Note: the PDK is modified. The flow below ran on ASAP7 with modified .lib files, in which the cells' delays, pin capacitances and power were randomly rescaled. The results are therefore not those of the original ASAP7. The other PDK files (.lef, .gds, wire RC) are unchanged.

[src/rtl/fpu_issue_ctrl.sv]
// FPU issue/writeback controller: issues one multi-cycle FPU op at a time,
// writes its result to the FP register file and raises decode/execute stalls.
// Latency: FpuStart is same-cycle with issue; the FP result is written in the
// FpuDone cycle, or later if an FLW writeback holds the write port.
// Backpressure: FLW writebacks always win the write port; a colliding FPU
// result waits in HOLD. StallD covers RAW/WAW on the pending destination and
// the single FPU; StallE freezes execute only for integer-destination ops.
module fpu_issue_ctrl (
  input  logic        clk,
  input  logic        rst_n,
  // decode stage
  input  logic        FPUEnableD,
  input  logic [1:0]  FRegReadD,
  input  logic [4:0]  Rs1D,
  input  logic [4:0]  Rs2D,
  input  logic [4:0]  RdD,
  input  logic        FRegWriteD,
  // execute stage
  input  logic        FPUEnableE,
  input  logic        FRegWriteE,
  input  logic [4:0]  RdE,
  input  logic        FlushE,
  // multi-cycle FPU
  output logic        FpuStart,
  input  logic        FpuDone,
  input  logic [31:0] FpuResult,
  // FLW writeback request
  input  logic        MemFRegWriteW,
  input  logic [4:0]  MemRdW,
  input  logic [31:0] MemDataW,
  // FP register-file write port
  output logic        FRegWE,
  output logic [4:0]  FRegWA,
  output logic [31:0] FRegWD,
  // hazard outputs
  output logic        StallD,
  output logic        StallE
);

  typedef enum logic [1:0] {
    S_IDLE = 2'd0,
    S_BUSY = 2'd1,
    S_HOLD = 2'd2
  } state_t;

  state_t      r_state;
  state_t      w_state_nxt;
  logic [4:0]  r_pend_rd;
  logic        r_pend_fp;
  logic [31:0] r_hold_data;

  logic        w_idle;
  logic        w_busy;
  logic        w_hold;
  logic        w_issue;
  logic        w_done_fp;
  logic        w_fpu_wr;
  logic        w_hold_wr;
  logic        w_pv;
  logic [4:0]  w_prd;
  logic        w_raw1;
  logic        w_raw2;
  logic        w_waw;
  logic        w_struct;

  assign w_idle = (r_state == S_IDLE);
  assign w_busy = (r_state == S_BUSY);
  assign w_hold = (r_state == S_HOLD);

  // Only one op in flight; a flushed execute-stage op never reaches the FPU.
  // Holding rst_n low also blocks issue so nothing escapes during reset.
  assign w_issue = rst_n & FPUEnableE & ~FlushE & w_idle;

  // FP-destination result arriving this cycle.
  assign w_done_fp = w_busy & FpuDone & r_pend_fp;

  // The FPU result may use the port only when no FLW writeback claims it.
  assign w_fpu_wr  = w_done_fp & ~MemFRegWriteW;
  assign w_hold_wr = w_hold & ~MemFRegWriteW;

  // Pending FP destination: the op issuing now, otherwise the in-flight one.
  // It stays pending through its write cycle because there is no bypass.
  assign w_pv  = (w_issue & FRegWriteE) | (~w_idle & r_pend_fp);
  assign w_prd = w_issue ? RdE : r_pend_rd;

  assign w_raw1   = w_pv & FRegReadD[1] & (Rs1D == w_prd);
  assign w_raw2   = w_pv & FRegReadD[0] & (Rs2D == w_prd);
  assign w_waw    = w_pv & FRegWriteD & (RdD == w_prd);
  assign w_struct = FPUEnableD & (~w_idle | w_issue);

  // State register with synchronous reset; reset aborts any in-flight op.
  always_ff @(posedge clk) begin
    if (!rst_n) begin
      r_state <= S_IDLE;
    end else begin
      r_state <= w_state_nxt;
    end
  end

  // Next-state logic: FlushE is deliberately ignored once an op is in flight.
  always_comb begin
    w_state_nxt = r_state;
    case (r_state)
      S_IDLE: begin
        if (w_issue) begin
          w_state_nxt = S_BUSY;
        end
      end
      S_BUSY: begin
        if (FpuDone) begin
          if (r_pend_fp && MemFRegWriteW) begin
            w_state_nxt = S_HOLD;
          end else begin
            w_state_nxt = S_IDLE;
          end
        end
      end
      S_HOLD: begin
        if (!MemFRegWriteW) begin
          w_state_nxt = S_IDLE;
        end
      end
      default: begin
        w_state_nxt = S_IDLE;
      end
    endcase
  end

  // Capture the destination at issue and park a result blocked by an FLW.
  always_ff @(posedge clk) begin
    if (!rst_n) begin
      r_pend_rd   <= 5'd0;
      r_pend_fp   <= 1'b0;
      r_hold_data <= 32'd0;
    end else begin
      if (w_issue) begin
        r_pend_rd <= RdE;
        r_pend_fp <= FRegWriteE;
      end
      if (w_done_fp && MemFRegWriteW) begin
        r_hold_data <= FpuResult;
      end
    end
  end

  // Outputs: start strobe, stalls and write-port mux (FLW first), all forced
  // quiet while reset is asserted.
  always_comb begin
    FpuStart = 1'b0;
    StallD   = 1'b0;
    StallE   = 1'b0;
    FRegWE   = 1'b0;
    FRegWA   = 5'd0;
    FRegWD   = 32'd0;
    if (rst_n) begin
      FpuStart = w_issue;
      // Integer-destination ops block execute until the result is back.
      StallE   = (w_issue & ~FRegWriteE) | (w_busy & ~r_pend_fp & ~FpuDone);
      StallD   = w_raw1 | w_raw2 | w_waw | w_struct;
      if (MemFRegWriteW) begin
        FRegWE = 1'b1;
        FRegWA = MemRdW;
        FRegWD = MemDataW;
      end else if (w_fpu_wr) begin
        FRegWE = 1'b1;
        FRegWA = r_pend_rd;
        FRegWD = FpuResult;
      end else if (w_hold_wr) begin
        FRegWE = 1'b1;
        FRegWA = r_pend_rd;
        FRegWD = r_hold_data;
      end
    end
  end

endmodule

[config.mk]
export PLATFORM = asap7
export DESIGN_NAME = fpu_issue_ctrl
export DESIGN_NICKNAME = d
export VERILOG_FILES = /design/src/rtl/fpu_issue_ctrl.sv
export SDC_FILE = /design/constraint.sdc
export NUM_CORES = 1
export LEC_CHECK = 0
export BUFFER_PORTS_ARGS = -buffer_cell BUFx2_ASAP7_75t_R
export CAP_MARGIN = 20
export CORE_MARGIN = 1
export CORE_UTILIZATION = 51
export CORNER = TC
export DETAILED_ROUTE_END_ITERATION = 12
export PLACE_DENSITY = 0.9
export SLEW_MARGIN = 15
export SYNTH_ARGS = -nofsm -noshare
export SYNTH_HDL_FRONTEND = slang
export SYNTH_SLANG_ARGS = --single-unit
export TC_NLDM_LIB_FILES = /design/modified/asap7sc7p5t_AO_RVT_TT_nldm_211120.lib /design/modified/asap7sc7p5t_INVBUF_RVT_TT_nldm_220122.lib /design/modified/asap7sc7p5t_OA_RVT_TT_nldm_211120.lib /design/modified/asap7sc7p5t_SIMPLE_RVT_TT_nldm_211120.lib /design/modified/asap7sc7p5t_SEQ_RVT_TT_nldm_220123.lib
[constraint.sdc]
# times in ps, capacitances in fF
create_clock -name clk -period 252 [get_ports clk]
set_input_delay 12.6 -clock clk [delete_from_list [all_inputs] [get_ports clk]]
set_output_delay 12.6 -clock clk [all_outputs]
set_load 1 [all_outputs]
[asap7_excerpts/config.mk]
# Excerpt of asap7/config.mk
# A value set with ?= is a default, which the design's own settings replace.
export DONT_USE_CELLS          = *x1p*_ASAP7* *xp*_ASAP7*
export DONT_USE_CELLS          += SDF* ICG*
export PLACE_DENSITY ?= 0.60
export MIN_ROUTING_LAYER       ?= M2
export MIN_CLK_ROUTING_LAYER   ?= M4
export MAX_ROUTING_LAYER       ?= M7
[asap7_excerpts/tech.lef]
# Excerpt of asap7/lef/asap7_tech_1x_201209.lef
LAYER M2
  TYPE ROUTING ;
  DIRECTION HORIZONTAL ;
  WIDTH 0.018 ;
  PITCH 0.045 0.036 ;
END M2
LAYER M3
  TYPE ROUTING ;
  DIRECTION VERTICAL ;
  PITCH 0.036 ;
  WIDTH 0.018 ;
END M3
LAYER M4
  TYPE ROUTING ;
  DIRECTION HORIZONTAL ;
  PITCH 0.048 ;
  WIDTH 0.024 ;
END M4
LAYER M5
  TYPE ROUTING ;
  DIRECTION VERTICAL ;
  PITCH 0.048 ;
  WIDTH 0.024 ;
END M5
LAYER M6
  TYPE ROUTING ;
  DIRECTION HORIZONTAL ;
  PITCH 0.064 ;
  WIDTH 0.032 ;
END M6
LAYER M7
  TYPE ROUTING ;
  DIRECTION VERTICAL ;
  PITCH 0.064 ;
  WIDTH 0.032 ;
  TYPE ROUTING ;
  DIRECTION VERTICAL ;
END M7
# Excerpt of asap7/lef/asap7sc7p5t_28_R_1x_220121a.lef
SITE asap7sc7p5t
  CLASS CORE ;
  SIZE 0.054 BY 0.270 ;
END asap7sc7p5t
[asap7_excerpts/setRC.tcl]
# Excerpt of asap7/setRC.tcl
# Resistance in kohm and capacitance in fF, per um of wire. Final timing uses extracted values instead.
set_layer_rc -layer M2 -resistance 4.62311E-02 -capacitance 1.84542E-01
set_layer_rc -layer M3 -resistance 3.63251E-02 -capacitance 1.53955E-01
set_layer_rc -layer M4 -resistance 2.03083E-02 -capacitance 1.89434E-01
set_layer_rc -layer M5 -resistance 1.93005E-02 -capacitance 1.71593E-01
set_layer_rc -layer M6 -resistance 1.18619E-02 -capacitance 1.76146E-01
set_layer_rc -layer M7 -resistance 1.25311E-02 -capacitance 1.47030E-01
set_wire_rc -signal -resistance 3.23151E-02 -capacitance 1.73323E-01
set_wire_rc -clock -resistance 5.13971E-02 -capacitance 1.44549E-01
[asap7_excerpts/modified/cells.lib]
/* Modified .lib (not the original ASAP7 values) */
/* Excerpt of the modified library that the flow read. Cells: for some kinds of gate, the type with
   the most instances after synthesis of run 1. It also covers part of the worst setup path after
   synthesis of run 1. Delay tables are given for some arcs of that path, cut to the rows and
   columns near its slews and loads. Where several tables fit an arc's edges, the slowest sets its
   delay; tables that set no delay on this path are left out. Further tables are examples, with
   their first few index points only. All files have the units and conditions of the first. Other
   cells, attributes and tables are omitted. */
/* /design/modified/asap7sc7p5t_AO_RVT_TT_nldm_211120.lib (modified) */
library (asap7sc7p5t_AO_RVT_TT_nldm_211120) {
  delay_model : table_lookup;
  capacitive_load_unit (1,ff);
  leakage_power_unit : "1pW";
  time_unit : "1ps";
  voltage_unit : "1V";
  nom_voltage : 0.7;
  lu_table_template (delay_template_7x7_x1) {
    variable_1 : input_net_transition;
    variable_2 : total_output_net_capacitance;
  }
  cell (AO21x1_ASAP7_75t_R) {
    area : 0.08748;
    leakage_power () {
      value : 163.8;
    }
    pin (Y) {
      direction : output;
      function : "(A1 * A2) + (B)";
      max_capacitance : 46.08;
    }
    pin (A1) {
      direction : input;
      capacitance : 0.550465;
    }
    pin (A2) {
      direction : input;
      capacitance : 0.56432;
    }
    pin (B) {
      direction : input;
      capacitance : 0.56503;
    }
  }
  cell (AO32x1_ASAP7_75t_R) {
    area : 0.11664;
    pin (Y) {
      direction : output;
      function : "(A1 * A2 * A3) + (B1 * B2)";
      max_capacitance : 46.08;
      timing () {
        related_pin : "A1";
        timing_sense : positive_unate;
        timing_type : combinational;
        when : "(A2 * A3 * B1 * !B2)";
        cell_fall (delay_template_7x7_x1) {
          index_1 ("5, 10");
          index_2 ("0.72, 1.44");
          values ( \
            "25.3678, 28.5826", \
            "26.5357, 29.7342" \
          );
        }
      }
    }
    pin (A1) {
      direction : input;
      capacitance : 0.497375;
    }
    pin (A2) {
      direction : input;
      capacitance : 0.412703;
    }
    pin (A3) {
      direction : input;
      capacitance : 0.460674;
    }
    pin (B1) {
      direction : input;
      capacitance : 0.43862;
    }
    pin (B2) {
      direction : input;
      capacitance : 0.397122;
    }
  }
}
/* /design/modified/asap7sc7p5t_INVBUF_RVT_TT_nldm_220122.lib (modified) */
library (asap7sc7p5t_INVBUF_RVT_TT_nldm_211120) {
  lu_table_template (delay_template_7x7_x1) {
    variable_1 : input_net_transition;
    variable_2 : total_output_net_capacitance;
  }
  power_lut_template (power_template_7x7_x1) {
    variable_1 : input_transition_time;
    variable_2 : total_output_net_capacitance;
  }
  cell (BUFx2_ASAP7_75t_R) {
    area : 0.0729;
    leakage_power () {
      value : 155.526;
    }
    pin (Y) {
      direction : output;
      function : "A";
      max_capacitance : 92.16;
      timing () {
        related_pin : "A";
        timing_sense : positive_unate;
        timing_type : combinational;
        cell_rise (delay_template_7x7_x1) {
          index_1 ("5, 10");
          index_2 ("1.44, 2.88, 5.76");
          values ( \
            "18.3388, 21.9293, 28.3994", \
            "20.2639, 23.7789, 30.3676" \
          );
        }
      }
      internal_power () {
        related_pin : "A";
        rise_power (power_template_7x7_x1) {
          index_1 ("5, 10");
          index_2 ("1.44, 2.88, 5.76");
          values ( \
            "0.144248, 0.151146, 0.157375", \
            "0.141223, 0.147548, 0.154602" \
          );
        }
      }
    }
    pin (A) {
      direction : input;
      capacitance : 0.550307;
    }
  }
  cell (INVx1_ASAP7_75t_R) {
    area : 0.04374;
    leakage_power () {
      value : 79.8077;
    }
    pin (Y) {
      direction : output;
      function : "!A";
      max_capacitance : 46.08;
      timing () {
        related_pin : "A";
        timing_sense : negative_unate;
        timing_type : combinational;
        cell_rise (delay_template_7x7_x1) {
          index_1 ("5, 10, 20");
          index_2 ("0.72, 1.44");
          values ( \
            "5.66386, 8.06982", \
            "7.13348, 9.52504", \
            "9.50642, 12.5203" \
          );
        }
      }
    }
    pin (A) {
      direction : input;
      capacitance : 0.551736;
    }
  }
}
/* /design/modified/asap7sc7p5t_OA_RVT_TT_nldm_211120.lib (modified) */
library (asap7sc7p5t_OA_RVT_TT_nldm_211120) {
  lu_table_template (delay_template_7x7_x1) {
    variable_1 : input_net_transition;
    variable_2 : total_output_net_capacitance;
  }
  power_lut_template (power_template_7x7_x1) {
    variable_1 : input_transition_time;
    variable_2 : total_output_net_capacitance;
  }
  cell (OA211x2_ASAP7_75t_R) {
    area : 0.11664;
    leakage_power () {
      value : 201.226;
    }
    pin (Y) {
      direction : output;
      function : "(A1 * B * C) + (A2 * B * C)";
      max_capacitance : 92.16;
      internal_power () {
        related_pin : "C";
        when : "(!A1 * A2 * B)";
        rise_power (power_template_7x7_x1) {
          index_1 ("5, 10, 20");
          index_2 ("1.44, 2.88, 5.76");
          values ( \
            "0.127716, 0.131911, 0.137271", \
            "0.126378, 0.130668, 0.136396", \
            "0.125425, 0.129386, 0.13477" \
          );
        }
      }
    }
    pin (A1) {
      direction : input;
      capacitance : 0.390474;
    }
    pin (A2) {
      direction : input;
      capacitance : 0.413526;
    }
    pin (B) {
      direction : input;
      capacitance : 0.31505;
    }
    pin (C) {
      direction : input;
      capacitance : 0.323563;
    }
  }
  cell (OA221x2_ASAP7_75t_R) {
    area : 0.23328;
    pin (Y) {
      direction : output;
      function : "(A1 * B1 * C) + (A1 * B2 * C) + (A2 * B1 * C) + (A2 * B2 * C)";
      max_capacitance : 92.16;
      timing () {
        related_pin : "A2";
        timing_sense : positive_unate;
        timing_type : combinational;
        when : "(!A1 * B1 * B2 * C)";
        cell_fall (delay_template_7x7_x1) {
          index_1 ("10, 20, 40");
          index_2 ("1.44, 2.88");
          values ( \
            "35.1091, 38.7383", \
            "37.7265, 41.3571", \
            "43.9178, 47.4916" \
          );
        }
      }
    }
    pin (A1) {
      direction : input;
      capacitance : 0.692843;
    }
    pin (A2) {
      direction : input;
      capacitance : 0.742486;
    }
    pin (B1) {
      direction : input;
      capacitance : 0.678075;
    }
    pin (B2) {
      direction : input;
      capacitance : 0.730044;
    }
    pin (C) {
      direction : input;
      capacitance : 0.718499;
    }
  }
}
/* /design/modified/asap7sc7p5t_SIMPLE_RVT_TT_nldm_211120.lib (modified) */
library (asap7sc7p5t_SIMPLE_RVT_TT_nldm_211120) {
  lu_table_template (delay_template_7x7_x1) {
    variable_1 : input_net_transition;
    variable_2 : total_output_net_capacitance;
  }
  cell (AND2x2_ASAP7_75t_R) {
    area : 0.08748;
    leakage_power () {
      value : 164.765;
    }
    pin (Y) {
      direction : output;
      function : "(A * B)";
      max_capacitance : 92.16;
      timing () {
        related_pin : "A";
        timing_sense : positive_unate;
        timing_type : combinational;
        cell_rise (delay_template_7x7_x1) {
          index_1 ("5, 10");
          index_2 ("1.44, 2.88, 5.76");
          values ( \
            "13.9313, 16.5003, 20.9635", \
            "14.7997, 17.3609, 21.8414" \
          );
        }
      }
    }
    pin (A) {
      direction : input;
      capacitance : 0.463993;
    }
    pin (B) {
      direction : input;
      capacitance : 0.505269;
    }
  }
  cell (NAND2x1_ASAP7_75t_R) {
    area : 0.08748;
    leakage_power () {
      value : 135.029;
    }
    pin (Y) {
      direction : output;
      function : "(!A) + (!B)";
      max_capacitance : 46.08;
      timing () {
        related_pin : "B";
        timing_sense : negative_unate;
        timing_type : combinational;
        cell_fall (delay_template_7x7_x1) {
          index_1 ("20, 40");
          index_2 ("2.88, 5.76");
          values ( \
            "13.4867, 19.7491", \
            "17.607, 24.8936" \
          );
        }
      }
    }
    pin (A) {
      direction : input;
      capacitance : 0.821852;
    }
    pin (B) {
      direction : input;
      capacitance : 0.821975;
    }
  }
  cell (NOR2x1_ASAP7_75t_R) {
    area : 0.08748;
    leakage_power () {
      value : 172.332;
    }
    pin (Y) {
      direction : output;
      function : "(!A * !B)";
      max_capacitance : 46.08;
      timing () {
        related_pin : "A";
        timing_sense : negative_unate;
        timing_type : combinational;
        cell_rise (delay_template_7x7_x1) {
          index_1 ("5, 10");
          index_2 ("0.72, 1.44, 2.88");
          values ( \
            "8.54645, 11.13, 16.2197", \
            "9.93105, 12.535, 17.6512" \
          );
        }
      }
    }
    pin (A) {
      direction : input;
      capacitance : 1.07146;
    }
    pin (B) {
      direction : input;
      capacitance : 1.08838;
    }
  }
  cell (OR3x1_ASAP7_75t_R) {
    area : 0.08748;
    leakage_power () {
      value : 147.192;
    }
    pin (Y) {
      direction : output;
      function : "(A) + (B) + (C)";
      max_capacitance : 46.08;
    }
    pin (A) {
      direction : input;
      capacitance : 0.567849;
    }
    pin (B) {
      direction : input;
      capacitance : 0.53094;
    }
    pin (C) {
      direction : input;
      capacitance : 0.531214;
    }
  }
  cell (OR3x2_ASAP7_75t_R) {
    area : 0.10206;
    pin (Y) {
      direction : output;
      function : "(A) + (B) + (C)";
      max_capacitance : 92.16;
      timing () {
        related_pin : "B";
        timing_sense : positive_unate;
        timing_type : combinational;
        cell_fall (delay_template_7x7_x1) {
          index_1 ("20, 40");
          index_2 ("1.44, 2.88, 5.76, 11.52");
          values ( \
            "37.7936, 41.9452, 48.5763, 59.6367", \
            "42.6835, 46.7935, 53.415, 64.4207" \
          );
        }
      }
    }
    pin (A) {
      direction : input;
      capacitance : 0.567802;
    }
    pin (B) {
      direction : input;
      capacitance : 0.529068;
    }
    pin (C) {
      direction : input;
      capacitance : 0.557251;
    }
  }
  cell (XNOR2x2_ASAP7_75t_R) {
    area : 0.16038;
    leakage_power () {
      value : 361.902;
    }
    pin (Y) {
      direction : output;
      function : "(A * B) + (!A * !B)";
      max_capacitance : 92.16;
      timing () {
        related_pin : "A";
        timing_sense : positive_unate;
        timing_type : combinational;
        when : "B";
        cell_rise (delay_template_7x7_x1) {
          index_1 ("5, 10, 20");
          index_2 ("1.44, 2.88");
          values ( \
            "17.8753, 20.892", \
            "18.8178, 21.8341", \
            "20.6529, 23.6592" \
          );
        }
      }
    }
    pin (A) {
      direction : input;
      capacitance : 0.797577;
    }
    pin (B) {
      direction : input;
      capacitance : 0.771085;
    }
  }
}
/* /design/modified/asap7sc7p5t_SEQ_RVT_TT_nldm_220123.lib (modified) */
library (asap7sc7p5t_SEQ_RVT_TT_nldm_220123) {
  lu_table_template (delay_template_7x7) {
    variable_1 : input_net_transition;
    variable_2 : total_output_net_capacitance;
  }
  power_lut_template (passive_power_template_7x1) {
    variable_1 : input_transition_time;
  }
  cell (DFFHQNx1_ASAP7_75t_R) {
    area : 0.2916;
    leakage_power () {
      value : 367.579;
    }
    pin (QN) {
      direction : output;
      function : "IQN";
      max_capacitance : 46.08;
      timing () {
        related_pin : "CLK";
        timing_sense : non_unate;
        timing_type : rising_edge;
        cell_rise (delay_template_7x7) {
          index_1 ("5, 10");
          index_2 ("2.88, 5.76");
          values ( \
            "39.3986, 48.1816", \
            "40.5423, 49.3242" \
          );
        }
      }
    }
    pin (CLK) {
      direction : input;
      capacitance : 0.375041;
      internal_power () {
        when : "(!D * !QN)";
        fall_power (passive_power_template_7x1) {
          index_1 ("5, 10");
          values ( \
            "0.608267, 0.604629" \
          );
        }
      }
    }
    pin (D) {
      direction : input;
      capacitance : 0.441469;
    }
    ff (IQN,IQNN) {
      clocked_on : "CLK";
      next_state : "!D";
    }
  }
}
Results with the modified .lib:
The excerpt's cells in the synthesized netlist of run 1
{"cell_type": "BUFx2", "n": 62, "total_area_um2": 4.520}
{"cell_type": "INVx1", "n": 48, "total_area_um2": 2.100}
{"cell_type": "AND2x2", "n": 45, "total_area_um2": 3.937}
{"cell_type": "DFFHQNx1", "n": 40, "total_area_um2": 11.664}
{"cell_type": "AO21x1", "n": 37, "total_area_um2": 3.237}
{"cell_type": "OA211x2", "n": 35, "total_area_um2": 4.082}
{"cell_type": "NAND2x1", "n": 10, "total_area_um2": 0.875}
{"cell_type": "NOR2x1", "n": 9, "total_area_um2": 0.787}
{"cell_type": "OR3x1", "n": 5, "total_area_um2": 0.437}
{"cell_type": "XNOR2x2", "n": 4, "total_area_um2": 0.642}
{"cell_type": "AO32x1", "n": 4, "total_area_um2": 0.467}
{"cell_type": "OA221x2", "n": 1, "total_area_um2": 0.233}
{"cell_type": "OR3x2", "n": 1, "total_area_um2": 0.102}
{"cell_type": "other types (16)", "n": 80, "total_area_um2": 11.504}
{"cell_type": "all cells", "n": 381, "total_area_um2": 44.586}

Slew, load and delay along the worst setup path after synthesis of run 1
OpenSTA, ideal clock, no wires.
{"block": "synth_launch", "kind": "flip-flop to output port", "launch_clk_at_ps": 0.0}
{"cell_type": "DFFHQNx1", "pins": "CLK to QN", "edge_in_out": "rise to rise", "input_slew_ps": 0.0, "fanout": 7, "load_fF": 3.79, "arc_delay_ps": 41.0, "t_out_ps": 41.0}
{"cell_type": "NAND2x1", "pins": "B to Y", "edge_in_out": "rise to fall", "input_slew_ps": 29.4, "fanout": 9, "load_fF": 5.14, "arc_delay_ps": 20.7, "t_out_ps": 61.7}
{"cell_type": "OR3x2", "pins": "B to Y", "edge_in_out": "fall to fall", "input_slew_ps": 28.7, "fanout": 5, "load_fF": 3.74, "arc_delay_ps": 46.0, "t_out_ps": 107.8}
{"cell_type": "AO21x2", "pins": "A2 to Y", "edge_in_out": "fall to fall", "input_slew_ps": 22.5, "fanout": 4, "load_fF": 3.11, "arc_delay_ps": 31.0, "t_out_ps": 138.8}
{"cell_type": "OA221x2", "pins": "A2 to Y", "edge_in_out": "fall to fall", "input_slew_ps": 16.1, "fanout": 1, "load_fF": 0.50, "arc_delay_ps": 34.3, "t_out_ps": 173.1}
{"cell_type": "AO32x1", "pins": "A1 to Y", "edge_in_out": "fall to fall", "input_slew_ps": 9.8, "fanout": 1, "load_fF": 0.85, "arc_delay_ps": 27.1, "t_out_ps": 200.2}
{"cell_type": "OA31x2", "pins": "A3 to Y", "edge_in_out": "fall to fall", "input_slew_ps": 12.2, "fanout": 1, "load_fF": 1.00, "arc_delay_ps": 22.8, "t_out_ps": 223.0}
{"block": "synth_capture", "arrival_time_ps": 223.0, "required_time_ps": 239.4, "path_slack_ps": 16.4}

Results with the modified .lib:
==> impl_metrics.json, run 1 <==
{
  "gp_congestion": 0.5618,
  "finalCritPeriodShare_pct": 120.9,
  "worstSetupEndpoint": "StallD",
  "drt_iter0_markers": 173,
  "area_growth_pct": 41.46,
  "nNetsFinal": 635,
  "p_leak_nw": 91.70,
  "hold_path_class": "input port to flip-flop",
  "wl_m3_um": 636,
  "clk_pin_slew_ps": 39,
  "worst_pin_slew_ps": 169.5,
  "diodes": 0,
  "rsz0062_at_grt": "true",
  "grt-ovfl-total": 0,
  "critPathLaunch": "r_state[1]",
  "finalSetupViolations": 51,
  "drv_cap": 0,
  "ys_types": 29,
  "cp_max_fo": 6,
  "drt_pass1_iterations": 4,
  "clock_skew_ps": 5.139,
  "crit_required_ps": 239,
  "remaining_drc_errors": 0,
  "r2r-end": "r_hold_data[24]",
  "wire_per_inst_um": 2.099,
  "fin_util_pct": 73.97,
  "cts_buffer_depth": 2,
  "final_area_sq_um": 63.07,
  "cts_tree": "done",
  "synth_warnings": 1,
  "place_area_sq_um": 53.13,
  "io_pins": 141,
  "irDropWorstVdd_uv": 2185,
  "wl_m4_um": 168,
  "synth-async-reset-ratio_pct": 0,
  "max_clock_freq_ghz": 3.283,
  "vias": 4272,
  "syn_area_per_cell_sq_um": 0.1170,
  "fillers": 388,
  "fp.dieH_um": 11.35,
  "relSlewSlack_pct": 47.02,
  "cp-start-kind": "flip-flop",
  "final_max_slew_viol_count": 0,
  "fin_crit_ps": 304.6,
  "seq_area_frac_synth_pct": 26.16,
  "die_w_um": 11.35,
  "drive_gt1_share_pct": 68.28,
  "power_density_nw_per_um2": 6287,
  "grt_start_max_net_pins": 80,
  "cts_max_level": 2,
  "synth_ff_type": "DFFHQNx1",
  "ys_seq_elements": 40,
  "initial_utilization_pct": 52.29,
  "grt_pass1_vias": 4221,
  "worstSetupPathType": "flip-flop to output port",
  "cts_sinks": 40,
  "synth_cells": 381,
  "dieArea_sq_um": 128.8,
  "hold_start": "FpuResult[0]",
  "synth_nets": 481,
  "r2r-start": "r_state[0]",
  "grt_pass1_wl_um": 1865,
  "clockRootBuffer": "BUFx2",
  "reg2reg_depth": 9,
  "drt_wl_total_um": 1268,
  "endpoint_kind": "output port",
  "numCtsBuffers": 5,
  "clk_latency_ps": 56,
  "reg2reg_slack_ps": -2,
  "finalHoldViolations": 0,
  "rows": 34,
  "wl_m2_um": 384,
  "violations": "negative setup slack",
  "setup_slack_ps": -52.56,
  "ant_nets": 0,
  "cp.arrival_ps": 292,
  "post-dp-hpwl_um": 797.2,
  "netlist_area_sq_um": 44.59,
  "p_total_mw": 0.3966,
  "coreArea_sq_um": 85.26,
  "grtUsageTotal_pct": 11.17,
  "vias_per_cell": 7.073,
  "run_status": "finished with violations",
  "io_buffers": 140
}
==> how the worst min path moves through the flow <==
stage | end | slack, ps | cells after the start
after floorplan | r_pend_fp | 25 | 1
after global placement | r_pend_fp | 50 | 2
after detailed placement | r_pend_fp | 51 | 2
after CTS | r_pend_fp | 4 | 3
after global routing | r_pend_fp | 3 | 3
final | r_hold_data[0] | 6 | 3
==> report_power, final <==
part | internal [mW] | leakage [nW] | total, mW | switching, mW
clock | 0.0202 | 0.748 | 0.0771 | 0.0569
combinational | 0.0687 | 76.9 | 0.118 | 0.0492
sequential | 0.200 | 14.0 | 0.201 | 0.00136
total | 0.289 | 91.7 | 0.397 | 0.108
==> cells in the final DEF, fill, tap and decap left out, drive strengths merged <==
master,instances
OR4,1
AO32,4
AND2,49
OAI21,5
INV,52
OR5,1
AND3,3
OA211,35
BUF,210
DFFHQN,40
XNOR2,4
AO31,2
AO222,32
AOI22,4
AND4,9
NAND3,1
NAND2,12
AO21,38
OA21,11
OR2,3
OA31,4
OA221,1
NOR2,9
OR3,6
==> registers in the layout, indices dropped and copies added (netlist names) <==
signal and count:
r_hold_data 32, r_pend_fp 1, r_state 2, r_pend_rd 5
==> logic make-up (layout without fill, tap and decap cells) <==
group	count (synthesis)	after routing	share of synthesized area (%)
AO/OA/AOI/OAI	136	136	38.91
buffers and inverters	112	262	15.30
AND/OR/NAND/NOR	89	94	18.18
flip-flops	40	40	26.16
XOR/XNOR	4	4	1.439
==> cell usage after synthesis, drive strengths merged, types with 5 or more instances <==
cell type	n	area (sq um)
AO21	38	3.339
AND4	9	0.9185
OA211	35	4.082
INV	49	2.158
DFFHQN	40	11.66
AO222	32	5.599
NOR2	9	0.7873
OAI21	5	0.5832
OR3	6	0.5395
AND2	45	3.937
NAND2	11	1.021
OA21	11	1.123
BUF	63	4.666
==> metal layers <==
| layer | GRT usage (%) | vias to the layer above | share of wire, % |
|---|---|---|---|
| M5 | 4.664 | 0 | 6.2 |
| M2 | 22.52 | 2176 | 30 |
| M4 | 3.855 | 77 | 13 |
| M3 | 23.30 | 356 | 50 |
| M1 | - | 1663 | - |
| M7 | 0 | - | 0 |
| M6 | 0 | 0 | 0 |
==> per-stage QoR <==
stage               cells  setup WS (ps)  setup TNS [ps]  hold slack (ps)
global placement      537         -7.174          -34.44            50.21
detailed placement    537         -13.16          -67.01            50.56
floorplan             381          16.43               0            24.91
CTS                   598         -53.47           -1352            4.340
finish                604         -52.56           -1293            5.508
global route          604         -61.60           -1721            3.087
==> what timing repair did <==
action / CTS / global route
setup buffers: 10 / 2
gates cloned: 7 / 4
gates resized for setup: 42 / 82
endpoints found under the hold margin: 36 / 0
pin swaps: 14 / 9
hold buffers: 36 / 0
endpoints found under the setup margin: 39 / 70
==> final cells by class <==
class                      count  area, sq um  share of cell area, %
sequential                    40        11.66                  18.49
multi-input combinational    234        27.24                  43.18
inverter                      49        2.216                  3.514
timing repair buffer         205        19.39                  30.74
clock inverter                 3       0.2187                 0.3467
tap                           68        1.983                  3.144
clock buffer                   5       0.3645                 0.5779
==> worst max-delay path, stage by stage, from the launching register on <==
cell	delay [ps]
DFFHQNx1	46
BUFx6f	24
AND2x4	17
AND4x1	13
AO21x2	28
OA221x2	34
AO32x1	29
OA31x2	23
BUFx3	21
Power figures use the tool's default switching activity.
==> run 2, diff against run 1 <==
--- a/config.mk
+++ b/config.mk
@@ -7,11 +7,14 @@
 export LEC_CHECK = 0
 export BUFFER_PORTS_ARGS = -buffer_cell BUFx2_ASAP7_75t_R
 export CAP_MARGIN = 20
+export CORE_ASPECT_RATIO = 1.4
 export CORE_MARGIN = 1
 export CORE_UTILIZATION = 51
 export CORNER = TC
+export CTS_CLUSTER_SIZE = 12
 export DETAILED_ROUTE_END_ITERATION = 12
 export PLACE_DENSITY = 0.9
+export REMOVE_ABC_BUFFERS = 1
 export SLEW_MARGIN = 15
 export SYNTH_ARGS = -nofsm -noshare
 export SYNTH_HDL_FRONTEND = slang
Results with the modified .lib:
==> run 2 against run 1 <==
The flow still finishes with violations (negative setup slack). Non-clock buffer count shrank 5. Critical path type unchanged. Design area is 2.0% lower. Die area is 0.41% higher. Critical endpoint unchanged. Global-route usage about the same. Total power increased by 3.2%. Wire length increased by 0.47%. Utilization fell by 0.89 points. Sequential power about the same. Cell count up 0.50%. Combinational power hardly changed. Clock-buffer cell count grew 1.
==> impl_metrics.json, run 2 (synthesis results as in run 1) <==
{
  "largest-register": "r_hold_data",
  "clockRootBuffer": "BUFx4",
  "p_total_mw": 0.4094,
  "vias": 4338,
  "grt-ovfl-total": 0,
  "wl_m2_um": 400,
  "power_density_nw_per_um2": 6624,
  "grt_start_max_net_pins": 73,
  "drt_pass1_iterations": 3,
  "whs_ps": 6.538,
  "setup_slack_ps": -56.30,
  "violations": "negative setup slack",
  "drt_iter0_markers": 95,
  "cts_max_level": 2,
  "io_buffers": 140,
  "endpoint_kind": "output port",
  "reg.largest.list": "r_hold_data x32, r_pend_rd x5, r_state x2",
  "layout_common_cells": "BUFx2 (142), INVx1 (46), AND2x2 (42)",
  "clk_latency_ps": 59,
  "hold_path_class": "input port to flip-flop",
  "rsz0062_at_grt": "true",
  "finalSetupViolations": 40,
  "max_clock_freq_ghz": 3.244,
  "gp_congestion": 0.5999,
  "grtUsageTotal_pct": 11.22,
  "vias_per_cell": 7.147,
  "wl_m4_um": 181,
  "fillers": 393,
  "coreArea_sq_um": 84.56,
  "drv_cap": 0,
  "remaining_drc_errors": 0,
  "ant_nets": 0,
  "crit_required_ps": 239,
  "drive_gt1_share_pct": 67.93,
  "cp.arrival_ps": 296,
  "clk_pin_slew_ps": 23,
  "wl_m3_um": 642,
  "grt_pass1_wl_um": 1883,
  "initial_utilization_pct": 52.72,
  "cts_tree": "done",
  "worstSetupPathType": "flip-flop to output port",
  "die_w_um": 9.902,
  "wire_per_inst_um": 2.099,
  "area_growth_pct": 38.62,
  "reg2reg_depth": 8,
  "final_max_slew_viol_count": 0,
  "layout_commonest_cell": "BUFx2",
  "finalCritPeriodShare_pct": 122.3,
  "relSlewSlack_pct": 61.10,
  "post-place-cells": 551,
  "io_pins": 141,
  "numCtsBuffers": 5,
  "dieArea_sq_um": 129.4,
  "finalHoldViolations": 0,
  "post-dp-hpwl_um": 857.3,
  "place_area_sq_um": 53.77,
  "cts_sinks": 40,
  "fin_crit_ps": 308.3,
  "p_leak_nw": 86.98,
  "fin_util_pct": 73.09,
  "grt_pass1_vias": 4100,
  "whs_path_depth": 3,
  "place_ws_ps": 5.628,
  "drt_wl_total_um": 1274,
  "run_status": "finished with violations",
  "irDropWorstVdd_uv": 2666,
  "cp_max_fo": 6,
  "worst_pin_slew_ps": 124.5,
  "cts_buffer_depth": 2,
  "rows": 40,
  "largest_reg_flops": 32,
  "fp.dieH_um": 13.06,
  "diodes": 0,
  "tns_ps": -1047,
  "finalNonFillerCells": 607,
  "cp-start-kind": "flip-flop",
  "nNetsFinal": 626,
  "final_area_sq_um": 61.80,
  "clock_skew_ps": 3.478
}
==> run 2: cell count changes in the layout (fill, tap and decap cells not counted), sizes merged <==
cell / previous run / this run
NAND2: 12 / 11
AND2: 49 / 46
INV: 52 / 51
BUF: 210 / 206
==> run 2: layout make-up <==
cell class	count	area (sq um)	share of cell area, %
multi-input combinational	230	26.77	43.31
clock inverter	2	0.1166	0.1887
inverter	49	2.216	3.586
sequential	40	11.66	18.87
clock buffer	6	0.6269	1.014
tap	80	2.333	3.774
timing repair buffer	200	18.08	29.25
==> run 2: critical path, cell delays in order, from the launching register on <==
cell and delay (ps):
DFFHQNx1 44, BUFx6f 27, AND2x4 17, AND4x1 12, AO21x2 29, OA221x2 36, AO32x1 27, OA31x2 22
BUFx3 20
==> run 2: what timing repair did <==
item,CTS,global route
endpoints found under the hold margin,36,0
resized for setup,30,72
setup buffers,6,2
pin swaps,7,2
gates cloned,3,2
setup endpoints to repair,39,72
hold buffers,36,0
==> run 2: path summary, 6_finish.rpt <==
check	start	slack [ps]	to
setup / recovery	r_state[0]	-56	StallD
hold reg to reg	r_pend_fp	70	r_pend_fp
setup reg to reg	r_state[0]	9	r_hold_data[21]
hold / removal	FpuResult[14]	7	r_hold_data[14]
==> run 2: power breakdown <==
group          internal [mW]  switching, mW  total [mW]
registers              0.201        0.00145       0.202
logic                 0.0660         0.0490       0.115
clock network         0.0385         0.0537      0.0922
total                  0.305          0.104       0.409
==> run 2: metal layers <==
layer | track usage (%) | vias to the layer above | share of wire (%)
M7 | 0 | - | 0
M6 | 0 | 0 | 0
M5 | 3.325 | 0 | 3.9
M4 | 5.495 | 73 | 14
M3 | 23.66 | 356 | 50
M2 | 22.17 | 2268 | 31
M1 | - | 1641 | -
